## src/rtl/alu_cmd_sequencer.sv

```systemverilog
// alu_cmd_sequencer
//   Initiator-side front end for an 8-bit combinational ALU. Requests arrive on
//   a valid/ready stream and are buffered in a DEPTH-entry command FIFO. Each
//   entry is popped into registered ALU operand/command outputs. The ALU
//   result is captured one cycle later and returned on a valid/ready response
//   stream. A sticky overflow flag and a wrapping completed-operation counter
//   are kept for the control plane.
//
// Ports
//   clk, rst_n                    clock, asynchronous active-low reset
//   req_valid/req_ready           request handshake (ready = FIFO not full)
//   req_cmd/req_a/req_b           request command and operands
//   alu_a/alu_b/alu_cmd           registered drive to the ALU
//   alu_result/alu_ovr            ALU return (combinational from alu_*)
//   rsp_valid/rsp_ready           response handshake
//   rsp_result/rsp_ovr/rsp_cmd    captured response
//   ovr_sticky/ovr_clr            sticky overflow flag and its clear
//   op_count                      completed response handshakes, wraps
module alu_cmd_sequencer #(
    parameter int DEPTH = 4,
    parameter int CNT_W = 8
) (
    input  logic             clk,
    input  logic             rst_n,
    input  logic             req_valid,
    output logic             req_ready,
    input  logic [1:0]       req_cmd,
    input  logic [7:0]       req_a,
    input  logic [7:0]       req_b,
    output logic [7:0]       alu_a,
    output logic [7:0]       alu_b,
    output logic [1:0]       alu_cmd,
    input  logic [7:0]       alu_result,
    input  logic             alu_ovr,
    output logic             rsp_valid,
    input  logic             rsp_ready,
    output logic [7:0]       rsp_result,
    output logic             rsp_ovr,
    output logic [1:0]       rsp_cmd,
    output logic             ovr_sticky,
    input  logic             ovr_clr,
    output logic [CNT_W-1:0] op_count
);

    localparam int PTR_W = (DEPTH > 1) ? $clog2(DEPTH) : 1;

    typedef enum logic [1:0] {
        S_IDLE  = 2'd0,
        S_DRIVE = 2'd1,
        S_HOLD  = 2'd2
    } state_t;

    state_t             r_state;
    state_t             w_next_state;

    logic [17:0]        r_mem [DEPTH];
    logic [PTR_W-1:0]   r_wr_ptr;
    logic [PTR_W-1:0]   r_rd_ptr;
    logic [PTR_W:0]     r_count;

    logic [7:0]         r_alu_a;
    logic [7:0]         r_alu_b;
    logic [1:0]         r_alu_cmd;
    logic               r_rsp_valid;
    logic [7:0]         r_rsp_result;
    logic               r_rsp_ovr;
    logic [1:0]         r_rsp_cmd;
    logic               r_ovr_sticky;
    logic [CNT_W-1:0]   r_op_count;

    logic               w_full;
    logic               w_empty;
    logic               w_push;
    logic               w_pop;
    logic               w_capture;
    logic               w_rsp_hs;
    logic [17:0]        w_head;

    assign w_full    = (r_count == (PTR_W+1)'(DEPTH));
    assign w_empty   = (r_count == '0);
    // Full blocks the push even if a pop frees a slot on the same edge.
    assign w_push    = req_valid && !w_full;
    assign w_head    = r_mem[r_rd_ptr];
    assign w_capture = (r_state == S_DRIVE);
    assign w_rsp_hs  = (r_state == S_HOLD) && rsp_ready;

    always_comb begin
        w_next_state = r_state;
        w_pop        = 1'b0;
        case (r_state)
            S_IDLE: begin
                if (!w_empty) begin
                    w_pop        = 1'b1;
                    w_next_state = S_DRIVE;
                end
            end
            S_DRIVE: begin
                w_next_state = S_HOLD;
            end
            S_HOLD: begin
                if (rsp_ready) begin
                    if (!w_empty) begin
                        w_pop        = 1'b1;
                        w_next_state = S_DRIVE;
                    end else begin
                        w_next_state = S_IDLE;
                    end
                end
            end
            default: begin
                w_next_state = S_IDLE;
            end
        endcase
    end

    // FIFO storage carries only data, so it needs no reset.
    always_ff @(posedge clk) begin
        if (w_push) begin
            r_mem[r_wr_ptr] <= {req_cmd, req_a, req_b};
        end
    end

    always_ff @(posedge clk or negedge rst_n) begin
        if (!rst_n) begin
            r_state      <= S_IDLE;
            r_wr_ptr     <= '0;
            r_rd_ptr     <= '0;
            r_count      <= '0;
            r_alu_a      <= '0;
            r_alu_b      <= '0;
            r_alu_cmd    <= '0;
            r_rsp_valid  <= 1'b0;
            r_rsp_result <= '0;
            r_rsp_ovr    <= 1'b0;
            r_rsp_cmd    <= '0;
            r_ovr_sticky <= 1'b0;
            r_op_count   <= '0;
        end else begin
            r_state <= w_next_state;

            // Power-of-two depth lets the pointers wrap naturally.
            if (w_push) begin
                r_wr_ptr <= r_wr_ptr + 1'b1;
            end
            if (w_pop) begin
                r_rd_ptr  <= r_rd_ptr + 1'b1;
                r_alu_cmd <= w_head[17:16];
                r_alu_a   <= w_head[15:8];
                r_alu_b   <= w_head[7:0];
            end
            case ({w_push, w_pop})
                2'b10:   r_count <= r_count + 1'b1;
                2'b01:   r_count <= r_count - 1'b1;
                default: r_count <= r_count;
            endcase

            if (w_capture) begin
                r_rsp_valid  <= 1'b1;
                r_rsp_result <= alu_result;
                r_rsp_ovr    <= alu_ovr;
                r_rsp_cmd    <= r_alu_cmd;
            end else if (w_rsp_hs) begin
                r_rsp_valid  <= 1'b0;
            end

            if (w_rsp_hs) begin
                r_op_count <= r_op_count + 1'b1;
            end

            // Set takes priority over a coincident clear.
            if (w_capture && alu_ovr) begin
                r_ovr_sticky <= 1'b1;
            end else if (ovr_clr) begin
                r_ovr_sticky <= 1'b0;
            end
        end
    end

    assign req_ready  = !w_full;
    assign alu_a      = r_alu_a;
    assign alu_b      = r_alu_b;
    assign alu_cmd    = r_alu_cmd;
    assign rsp_valid  = r_rsp_valid;
    assign rsp_result = r_rsp_result;
    assign rsp_ovr    = r_rsp_ovr;
    assign rsp_cmd    = r_rsp_cmd;
    assign ovr_sticky = r_ovr_sticky;
    assign op_count   = r_op_count;

endmodule

```

## config.mk

```make
export PLATFORM = asap7
export DESIGN_NAME = alu_cmd_sequencer
export DESIGN_NICKNAME = d
export VERILOG_FILES = /design/src/rtl/alu_cmd_sequencer.sv
export SDC_FILE = /design/constraint.sdc
export NUM_CORES = 1
export LEC_CHECK = 0
export BUFFER_PORTS_ARGS = -buffer_cell BUFx2_ASAP7_75t_R
export CAP_MARGIN = 20
export CORE_MARGIN = 0.75
export CORE_UTILIZATION = 55
export CORNER = BC
export DETAILED_ROUTE_END_ITERATION = 10
export GPL_TIMING_DRIVEN = 0
export PLACE_DENSITY = 0.76
export RECOVER_POWER = 50
export SETUP_SLACK_MARGIN = 30.0
export SLEW_MARGIN = 20
export SYNTH_ARGS = -nofsm -noshare
export SYNTH_HDL_FRONTEND = slang
export SYNTH_SLANG_ARGS = --single-unit
export TNS_END_PERCENT = 50
```

## constraint.sdc

```tcl
# times in ps, capacitances in fF
create_clock -name clk -period 400 [get_ports clk]
set_input_delay 80 -clock clk [delete_from_list [all_inputs] [get_ports clk]]
set_output_delay 80 -clock clk [all_outputs]
set_load 1 [all_outputs]
```

## Word-level counts from Yosys, hierarchy flattened

Memories as Yosys holds them, arrays and structs flattened. A register that Yosys moved wholly into a read port is not among the register bits.
Index checks and enable logic that the tools add are counted.

| storage, ports and cells | value |
|---|---|
| register bits | 30 |
| input bits | 32 |
| output and inout port bits | 40 |
| RAM bits | 72 |
| memories kept | 1 |

| operators by class | value |
|---|---|
| add/sub/neg operators | 5 |
| mux-type cells | 14 |
| reduce and logical (&&, ||, !) cells | 11 |
| eq/ne operators | 7 |

Memories:

| memory | depth | width | read ports | clocked after Yosys merged registers in | wr ports | line | RTL |
|---|---|---|---|---|---|---|---|
| r_mem | 4 | 18 | 1 | 1 | 1 | 56 | `logic [17:0] r_mem [DEPTH];` |

Operator list:

| cell | number |
|---|---|
| 1-bit 2-to-1 mux | 9 |
| 8-bit by 1-bit adder with 8-bit output (second input constant) | 1 |
| 2-bit one-hot mux with 3 select lines | 1 |
| 3-bit one-hot mux with 2 select lines | 1 |
| 2-bit nonzero test | 3 |
| 2-bit by 1-bit adder with 2-bit output (second input constant) | 2 |
| 2-bit by 1-bit == test with 1-bit output (second input constant) | 2 |
| 2-bit == test (second input constant) | 2 |
| 2-bit 2-to-1 mux | 2 |
| 2-bit != test (second input constant) | 2 |
| 3-bit by 1-bit adder with 3-bit output (second input constant) | 1 |
| 3-bit == test (second input constant) | 1 |
| 1-bit logical AND | 3 |
| 3-bit zero test | 1 |
| 3-bit by 1-bit subtractor with 3-bit output (second input constant) | 1 |
| 1-bit zero test | 2 |
| 2-bit zero test | 1 |
| 1-bit one-hot mux with 2 select lines | 1 |
| 2-bit AND reduction | 1 |

## Longest topological paths before layout

Gate-level depths: netlist (run 1).

| logic depth | value |
|---|---|
| word-level depth | 6 |
| depth in mapped cells | 6 |
| mapped depth without buffers | 5 |

## Least setup slack after synthesis (run 1)

OpenSTA, ideal clock, no wires.

| path | value |
|---|---|
| path type | input port to flip-flop |
| start point | in rsp_ready |
| end point | reg r_count[0] |
| data required time | 385.3 ps |
| data arrival time | 172.8 ps |
| slack | 212.5 ps |
| stages on the path | 5 |
| cell sequence | OA21x2 OAI21x1 BUFx2 XNOR2x1 XNOR2x2 |

| on the way | value |
|---|---|
| cells in the longest elaborated chain, start to end | 4 |
| elaborated cells on any way between the ends | 6 |
| classes of those cells | eq/ne (2); mux (3); reduce/logical (1) |

Ends and longest elaborated chain:

| what | line | RTL |
|---|---|---|
| start: declaration | 36 | `input logic rsp_ready,` |
| 1-bit 2-to-1 mux * | 101 | `if (rsp_ready) begin` |
| 1-bit one-hot mux with 2 select lines * | 90 | `case (r_state)` |
| 2-bit by 1-bit == test with 1-bit output / 2-bit == test (equally long branches) | 151 | `case ({w_push, w_pop})` |
| 3-bit one-hot mux with 2 select lines / 2-bit nonzero test (equally long branches) | - |  |
| end signal: assignment | 152 | `2'b10: r_count <= r_count + 1'b1;` |
| end signal: assignment | 153 | `2'b01: r_count <= r_count - 1'b1;` |
| end signal: assignment | 154 | `default: r_count <= r_count;` |
| end: declaration | 59 | `logic [PTR_W:0] r_count;` |

Mark *: on every way between the ends. The rest lies on a longest branch, timed or not.
A chain may end at the register's enable or synchronous reset.

## Worst setup path after layout (run 1)

| path | value |
|---|---|
| start point | reg r_count[0] |
| end point | out req_ready |

| on the way | value |
|---|---|
| cells in the longest elaborated chain, start to end | 2 |

Ends and longest elaborated chain:

| what | line | RTL |
|---|---|---|
| 3-bit == test | 79 | `assign w_full = (r_count == (PTR_W+1)'(DEPTH));` |
| 1-bit zero test | 179 | `assign req_ready = !w_full;` |
| end: declaration | 26 | `output logic req_ready,` |

Every way passes these cells.

==> results.cfg, run 1 <==
[run_status]
status = finished clean

[clocking]
cts.clk_slew.worst_paths_ps = 10
clk_latency_ps = 61
ctsResizeCount = 0
cts_tree = done
cts_made_buffers = 17
cts_buffer_depth = 2
ctsRootBufferMaster = BUFx4
postCtsSetupBuffers = 0
cts_hold_buf = 0
cts_max_level = 4
cts.sinks = 120

[synthesis]
synth_most_common_cell = INVx1
ys_ff_latch = 120
syn_area_um2 = 79.2
avgSynthCellArea_um2 = 0.135
postSynthCellCount = 586
synth_ff_type = DFFHQNx1
async_flop_share = 0.400
ys_warn_count = 1
seq_area_frac_synth = 0.495
synth_area_leaders = DFFHQNx1 26%, DFFASRHQNx1 23%, AO21x1 6.8%, OA211x2 6.2%, INVx1 5.6%
yosysTopAreaCell = DFFHQNx1
ys_types = 28
synth_top_area_share = 0.265
synthTopCellsByCount = 102 x INVx1, 72 x DFFHQNx1, 62 x AO21x1, 48 x DFFASRHQNx1, 46 x AND3x1

[timing]
whs_ps = 24.9
finalMaxSlewViolations = 0
slew_headroom = 0.502
fmax_mhz = 3700
setup_viol = 0
hold_viol_final = 0
fin_worst_skew_ps = 3.36
layout_min_cycle_time_ps = 270
rsz0062_at_grt = no
period_share = 0.676
finalWorstSetupSlack_ps = 130
setup_tns_ps = 0
tightest_slew_ps = 159

[worst_setup_path]
worstPathRequired_ps = 320
arrival_ps = 190
start_kind = register
crit_family = simple AND/OR/NAND/NOR gates
critPathBufInv = 1
worstSetupPathType = reg2out
worst_path_max_delay_cell = DFFASRHQNx1
rrSetupSlack_ps = 167
cpPeakStageDelay_ps = 57
crit_path_cell_trace = NAND2x1 > OR2x2 > BUFx2
cp_max_fo = 8
worstSetupEndpointType = output port

[placement]
gp_congestion = 0.570
pre_cts_ws_ps = 181
dp_hpwl_um = 1080
port_buffers = 71

[route]
vias = 5524
drt-m2-wl_um = 608
top_layer_used = M5
viasPerCell = 6.70
drt_iter0_drc = 81
wire_per_inst_um = 1.93
final_antenna_net_count = 0
wl_m3_um = 766
route.detailed.drc = 0
first_pass_iters = 3
wl_m4_um = 172
routed_wl_um = 1590

[hold_path]
min_path_type = in2reg

[floorplanning]
num_rows = 44
initial_core_util = 0.556
die_y_um = 13.5
coreArea_um2 = 142
design.die.area_um2 = 182
die_w_um = 13.5
io_pins = 72

[power_and_ir_drop]
leakagePower_uw = 0.0518
finalPower_uw = 2770
ir_drop_uv = 6510
power_density_nw_per_um2 = 29500

[global_route]
grt_overflow_total = 0
grt_pass1_vias = 5140
track_usage = 0.113
grt_pass1_wl_um = 2530
grt_max_degree = 49

[finish]
post-route-util = 0.660
syn_to_final_growth_pct = 18.6
finish.net_count = 755
layout-drive-gt1-share = 0.329
num_antenna_cells = 0

[run]
cap_violations = 0
[placed cells by master, fill, tap and decap left out]
| master | netlist | layout |
|---|---|---|
| AO21x2 | 19 | 19 |
| BUFx12 | 0 | 1 |
| NOR2x1 | 37 | 37 |
| XNOR2x2 | 12 | 12 |
| BUFx6f | 8 | 6 |
| NAND2x2 | 3 | 1 |
| OA21x2 | 23 | 23 |
| BUFx10 | 0 | 16 |
| DFFASRHQNx1 | 48 | 48 |
| BUFx3 | 5 | 5 |
| BUFx4f | 3 | 7 |
| INVx2 | 1 | 1 |
| OR3x1 | 24 | 24 |
| AND2x2 | 4 | 4 |
| OAI21x1 | 5 | 5 |
| TIEHIx1 | 1 | 48 |
| INVx3 | 0 | 6 |
| INVx1 | 102 | 102 |
| OA211x2 | 42 | 42 |
| NAND2x1 | 41 | 43 |
| OR5x1 | 2 | 2 |
| OR4x1 | 1 | 1 |
| AO21x1 | 62 | 62 |
| XNOR2x1 | 2 | 2 |
| AND4x1 | 1 | 1 |
| BUFx24 | 0 | 1 |
| OR2x2 | 3 | 3 |
| AOI21x1 | 1 | 1 |
| BUFx12f | 1 | 1 |
| AND3x1 | 46 | 46 |
| DFFHQNx1 | 72 | 72 |
| BUFx4 | 0 | 2 |
| BUFx2 | 17 | 92 |
[logic make-up (layout without fill, tap and decap cells)]
logic type | after synthesis | count (layout) | synth area share
simple gates | 162 | 162 | 0.182
compound gates | 152 | 152 | 0.193
buf+inv | 137 | 240 | 0.101
flops | 120 | 120 | 0.495
xor+xnor | 14 | 14 | 0.0287
other cells | 1 | 48 | 0.000552
[power breakdown]
| part | internal [uW] | switching, uW | leakage (uW) |
|---|---|---|---|
| registers | 858 | 147 | 0.0170 |
| logic | 662 | 588 | 0.0302 |
| clock network | 329 | 190 | 0.00470 |
| total | 1850 | 924 | 0.0518 |
[sequential cells by signal (all words and copies together), names as in the netlist]
name and count:
alu_a 8, alu_b 8, alu_cmd 2, op_count 8, ovr_sticky 1, r_count 3, r_mem 72, r_rd_ptr 2
r_state 2, r_wr_ptr 2, rsp_cmd 2, rsp_ovr 1, rsp_result 8, rsp_valid 1
[worst register-to-register path, stage delays in order, from the launching register on]
cell and delay (ps):
DFFASRHQNx1 57, NAND2x1 37, OA211x2 28, BUFx2 26, NAND2x1 32, BUFx6f 27, AO21x2 21
[metrics by stage]
step                      instance area, um2  cells
after global routing                    94.0    824
after detailed placement                89.0    792
after global placement                  89.0    792
after CTS                               94.2    824
final                                   94.0    824
after floorplan                         81.3    633
[metal layers]
metal | global-route usage | vias to the layer above
M6 | 0 | 0
M1 | - | 2128
M4 | 0.0350 | 48
M3 | 0.223 | 345
M5 | 0.0344 | 0
M7 | 0 | -
M2 | 0.260 | 3003
[layout make-up]
class	count	area, um2
multi-input cells	328	31.9
tie cells	48	2.10
fillers	758	48.5
inverters	103	4.52
plain buffers	34	3.31
repair buffers	71	5.18
clock buffers	26	4.75
well taps	88	2.57
clock inverters	6	0.437
flip-flops and latches	120	39.2
[worst paths after layout]
check                                start            to  depth (start not counted)
worst max-delay path            r_count[0]     req_ready                          3
worst min-delay path               ovr_clr    ovr_sticky                          2
worst max register to register  r_count[0]  r_mem[2][11]                          6
worst min register to register     rsp_ovr       rsp_ovr                          1
max in group asynchronous            rst_n      alu_a[1]                          1
min in group asynchronous            rst_n   op_count[7]                          1
Note: power is estimated with default switching activity, not from simulation.
==> run 2, diff against run 1 <==
Clock period 400 ps to 260 ps, I/O delays scaled along.
==> run 2 against run 1 <==
Effect of this change: sequential power grew 54%; largest power group unchanged; die area did not move; flip-flop and latch count unchanged; critical path type unchanged; design area barely moved; worst hold slack got worse by 17 ps; total power grew 54%; critical endpoint unchanged; worst setup slack lost 99 ps; highest routed layer unchanged; sequential share of layout area hardly changed; clock skew up 0.39 ps; first-iteration DRC count down 2.5%.
==> results.cfg, run 2 (same netlist as run 1, synthesis figures left out) <==
[run_status]
status = finished clean

[timing]
rsz0062_at_grt = no
hold_viol_final = 0
finalMaxSlewViolations = 0
period_share = 0.880
tightest_slew_ps = 160
fin_worst_skew_ps = 3.75
fmax_mhz = 4370
setup_viol = 0
setup_tns_ps = 0
layout_min_cycle_time_ps = 229
slew_headroom = 0.499

[clocking]
cts_tree = done
cts_buffer_depth = 2
clk_latency_ps = 61
ctsResizeCount = 0
cts_made_buffers = 17
cts_max_level = 4
cts.clk_slew.worst_paths_ps = 11
cts.sinks = 120
ctsRootBufferMaster = BUFx4

[finish]
largest_register_ffs = 72
layout-drive-gt1-share = 0.331
final_common_cell = INVx1
largest_register = r_mem
num_antenna_cells = 0
mostFrequentLayoutCells = 102 x INVx1, 97 x BUFx2, 72 x DFFHQNx1
finalNonFillerCells = 826
finish.net_count = 757
syn_to_final_growth_pct = 18.5
fillCellCount = 759

[hold_path]
min_to = r_mem[3][10]
min_path_type = in2reg
holdCritStartpoint = req_a[2]
whs_path_depth = 2

[worst_setup_path]
timing.rr.end = r_mem[2][11]
critPathBufInv = 1
start_kind = register
crit_path_cell_trace = NAND2x1 > OR2x2 > BUFx2
worst_path_max_delay_cell = DFFASRHQNx1
path_depth = 3
worstPathRequired_ps = 208
crit_family = simple AND/OR/NAND/NOR gates
worstSetupPathType = reg2out
arrival_ps = 177
rr_startpoint = r_count[1]
ff2ff_path_depth = 6
worstSetupEndpointType = output port
cpPeakStageDelay_ps = 50
rrSetupSlack_ps = 35
cp_max_fo = 8

[route]
vias = 5531
top_layer_used = M5
drt_iter0_drc = 79
route.detailed.drc = 0
first_pass_iters = 4
wl_m3_um = 767
wire_per_inst_um = 1.92
viasPerCell = 6.70
drt-m2-wl_um = 600
final_antenna_net_count = 0
wl_m4_um = 180
routed_wl_um = 1590

[power_and_ir_drop]
power_density_nw_per_um2 = 45400
p_clk_frac = 0.187
p_seq_frac = 0.362
internal_power_uw = 2840
switching_share = 0.333
finalPower_uw = 4260
leakagePower_uw = 0.0516
p_switching_uw = 1420
pwr-share-comb = 0.451
ir_drop_uv = 10000

[global_route]
track_usage = 0.113
grt_overflow_total = 0
grt_pass1_wl_um = 2530
grt_pass1_vias = 5156
grt_max_degree = 49

[floorplanning]
design.die.area_um2 = 182
num_rows = 44
initial_core_util = 0.556
coreArea_um2 = 142
io_pins = 72
die_y_um = 13.5
die_w_um = 13.5

[placement]
gp_congestion = 0.570
dp_hpwl_um = 1080
dp.cells = 792
port_buffers = 71

[run]
cap_violations = 0
[run 2: power by group through the flow]
stage / Clock (uW) / Sequential, uW / Combinational, uW
after global routing: 826 / 1560 / 2000
after global placement: 0 / 1560 / 1900
after floorplan: 0 / 1540 / 1590
after CTS: 802 / 1540 / 1940
after detailed placement: 0 / 1570 / 1920
final: 798 / 1540 / 1920
[run 2: per-stage QoR]
step / util / cell area [um2] / worst slack, ps / hold slack (ps)
floorplan: - / 81.3 / 75.8 / 35.1
global placement: 0.625 / 89.0 / 64.0 / 38.0
detailed placement: 0.625 / 89.0 / 62.4 / 38.2
CTS: 0.663 / 94.4 / 37.7 / 6.84
global route: 0.659 / 93.9 / 25.7 / 4.79
finish: 0.659 / 93.9 / 31.2 / 7.58
[run 2: area by class of cell]
class / instances / area [um2] / share of cell area
Tie cell: 48 / 2.10 / 0.0224
Clock buffer: 26 / 4.75 / 0.0506
Timing Repair Buffer: 73 / 5.34 / 0.0568
Tap cell: 88 / 2.57 / 0.0273
Sequential cell: 120 / 39.2 / 0.417
Inverter: 103 / 4.52 / 0.0481
Buffer: 34 / 3.08 / 0.0328
Clock inverter: 6 / 0.437 / 0.00466
Multi-Input combinational cell: 328 / 31.9 / 0.340
[run 2: how the worst max path moves through the flow]
stage	startpoint	endpoint
2_1_floorplan	r_count[0]	r_mem[1][10]
3_3_place_gp	r_count[0]	r_mem[1][11]
3_5_place_dp	r_count[0]	r_mem[1][11]
4_1_cts	r_count[1]	req_ready
5_1_grt	r_count[1]	req_ready
6_report	r_count[1]	req_ready
[run 2: worst register-to-register path, delay by kind of cell, from the launching register on]
kind | cells | stage delay, ps
buffers and inverters | 2 | 52
DFF | 1 | 49
AOI/OAI and AO/OA | 2 | 50
and+or+nand+nor | 2 | 64
[run 2: routing by layer]
layer  track usage  up-vias
M5          0.0344        0
M7               0        -
M6               0        0
M1               -     2132
M2           0.260     2990
M4          0.0350       51
M3           0.224      358
[run 2: timing repair]
action                                  CTS  global route
endpoints found under the setup margin    1             0
setup buffers                             1             0
hold buffers                              1             0
hold endpoints to repair                  1             0
==> run 3, diff against run 2 <==
Settings changed: CORE_MARGIN 0.75 to unset, CORE_UTILIZATION 55 to 30, PLACE_DENSITY 0.76 to 0.48.
==> run 3 against run 2 <==
Effect of this change: clock-buffer cell count is 1 higher; combinational power hardly changed; first-iteration DRC count is 87% higher; worst setup slack worse by 0.90 ps; die area is 83% higher; core utilization is 29 points lower; total power is 0.54% lower; register-to-register slack hardly changed; routed wire length is 16% higher; worst hold slack worse by 3.1 ps; highest routed layer unchanged.
==> results.cfg, run 3 (same netlist as run 1, synthesis figures left out) <==
[run_status]
status = finished clean

[worst_setup_path]
worst_path_max_delay_cell = DFFASRHQNx1
cp_max_fo = 8
worstSetupPathType = reg2out
critPathBufInv = 1
cpPeakStageDelay_ps = 51
crit_path_cell_trace = NAND2x1 > OR2x2 > BUFx2
crit_family = simple AND/OR/NAND/NOR gates
arrival_ps = 178
start_kind = register
worstSetupEndpointType = output port
worstPathRequired_ps = 208

[placement]
gp_congestion = 0.537
postPlaceCellArea_um2 = 89.9
port_buffers = 71
dp_hpwl_um = 1260

[finish]
mostFrequentLayoutCells = 104 x INVx1, 100 x BUFx2, 72 x DFFHQNx1
layout-drive-gt1-share = 0.328
fin_area_um2 = 94.4
num_antenna_cells = 0
fillCellCount = 1290
seqCellArea_um2 = 39.2
largest_register = r_mem
multi_input_area_um2 = 31.9
largest_register_ffs = 72
finish.net_count = 757
syn_to_final_growth_pct = 19.2
final_common_cell = INVx1

[timing]
finalMaxSlewViolations = 0
setup_viol = 0
slew_headroom = 0.468
hold_viol_final = 0
tightest_slew_ps = 170
rsz0062_at_grt = no
setup_tns_ps = 0
fin_worst_skew_ps = 7.14
layout_min_cycle_time_ps = 230
period_share = 0.884
fmax_mhz = 4350

[clocking]
ctsRootBufferMaster = BUFx4
cts_buffer_depth = 2
clk_latency_ps = 64
cts_made_buffers = 17
cts.clk_slew.worst_paths_ps = 12
cts_max_level = 4
cts_tree = done
cts.sinks = 120

[route]
vias = 5553
wl_m3_um = 846
routed_wl_um = 1850
first_pass_iters = 3
drt-m2-wl_um = 827
final_antenna_net_count = 0
viasPerCell = 6.49
wl_m4_um = 130
route.detailed.drc = 0
wire_per_inst_um = 2.16
drt_iter0_drc = 148

[floorplanning]
die_y_um = 18.3
design.die.area_um2 = 333
coreArea_um2 = 258
die_w_um = 18.3
num_rows = 59
initial_core_util = 0.307
io_pins = 72

[global_route]
grt_pass1_vias = 5128
grt_max_degree = 49
grt_overflow_total = 0
grt_pass1_wl_um = 2810
track_usage = 0.0672

[hold_path]
min_path_type = in2reg

[run]
cap_violations = 0

[power_and_ir_drop]
power_density_nw_per_um2 = 44900
leakagePower_uw = 0.0512
ir_drop_uv = 9550
[run 3: changes by cell type in the layout (fill, tap and decap cells not counted), sizes merged]
cell,delta
BUF,+1
INV,-1
[run 3: path summary, 6_finish.rpt]
kind                            start  slack [ps]  depth (start not counted)      endpoint
min reg2reg                   rsp_ovr          38                          1       rsp_ovr
max in group asynchronous       rst_n         201                          1      alu_a[3]
min in group asynchronous       rst_n          23                          1   op_count[7]
min                          req_b[2]           5                          2   r_mem[3][2]
max                        r_count[1]          30                          3     req_ready
max reg2reg                r_count[1]          34                          6  r_mem[2][14]
[run 3: where the power goes]
group	leakage (uW)	switching [uW]	total [uW]	internal, uW
Combinational	0.0300	924	1940	1020
Sequential	0.0170	219	1540	1320
Clock	0.00432	286	760	474
Total	0.0512	1430	4240	2810
[run 3: routing by layer]
layer,part of all wire,track usage,up-vias
M1,-,-,2132
M2,0.45,0.166,3095
M3,0.46,0.125,291
M4,0.070,0.0211,35
M5,0.022,0.0180,0
M6,0,0,0
M7,0,0,-
[run 3: timing repair]
action,in CTS,in global routing
hold endpoints to repair,1,0
setup endpoints to repair,1,0
hold buffers,1,0
gates resized for setup,0,0
setup buffers,1,0
[run 3: metrics by stage]
| stage | utilization | total power (uW) | setup WS (ps) | instances | hold slack (ps) |
|---|---|---|---|---|---|
| global route | 0.366 | 4390 | 23.2 | 856 | 2.13 |
| CTS | 0.368 | 4280 | 35.9 | 856 | 5.08 |
| finish | 0.366 | 4240 | 30.3 | 856 | 4.52 |
| detailed placement | 0.348 | 3520 | 59.8 | 822 | 38.2 |
| global placement | 0.348 | 3500 | 61.0 | 822 | 38.1 |
| floorplan | - | 3140 | 75.8 | 633 | 35.1 |
[run 3: layout make-up]
| cell class | count | share of cell area |
|---|---|---|
| Multi-Input combinational cell | 328 | 0.338 |
| Timing Repair Buffer | 73 | 0.0565 |
| Tap cell | 118 | 0.0364 |
| Clock inverter | 5 | 0.00324 |
| Tie cell | 48 | 0.0222 |
| Buffer | 34 | 0.0326 |
| Sequential cell | 120 | 0.415 |
| Clock buffer | 27 | 0.0482 |
| Inverter | 103 | 0.0479 |
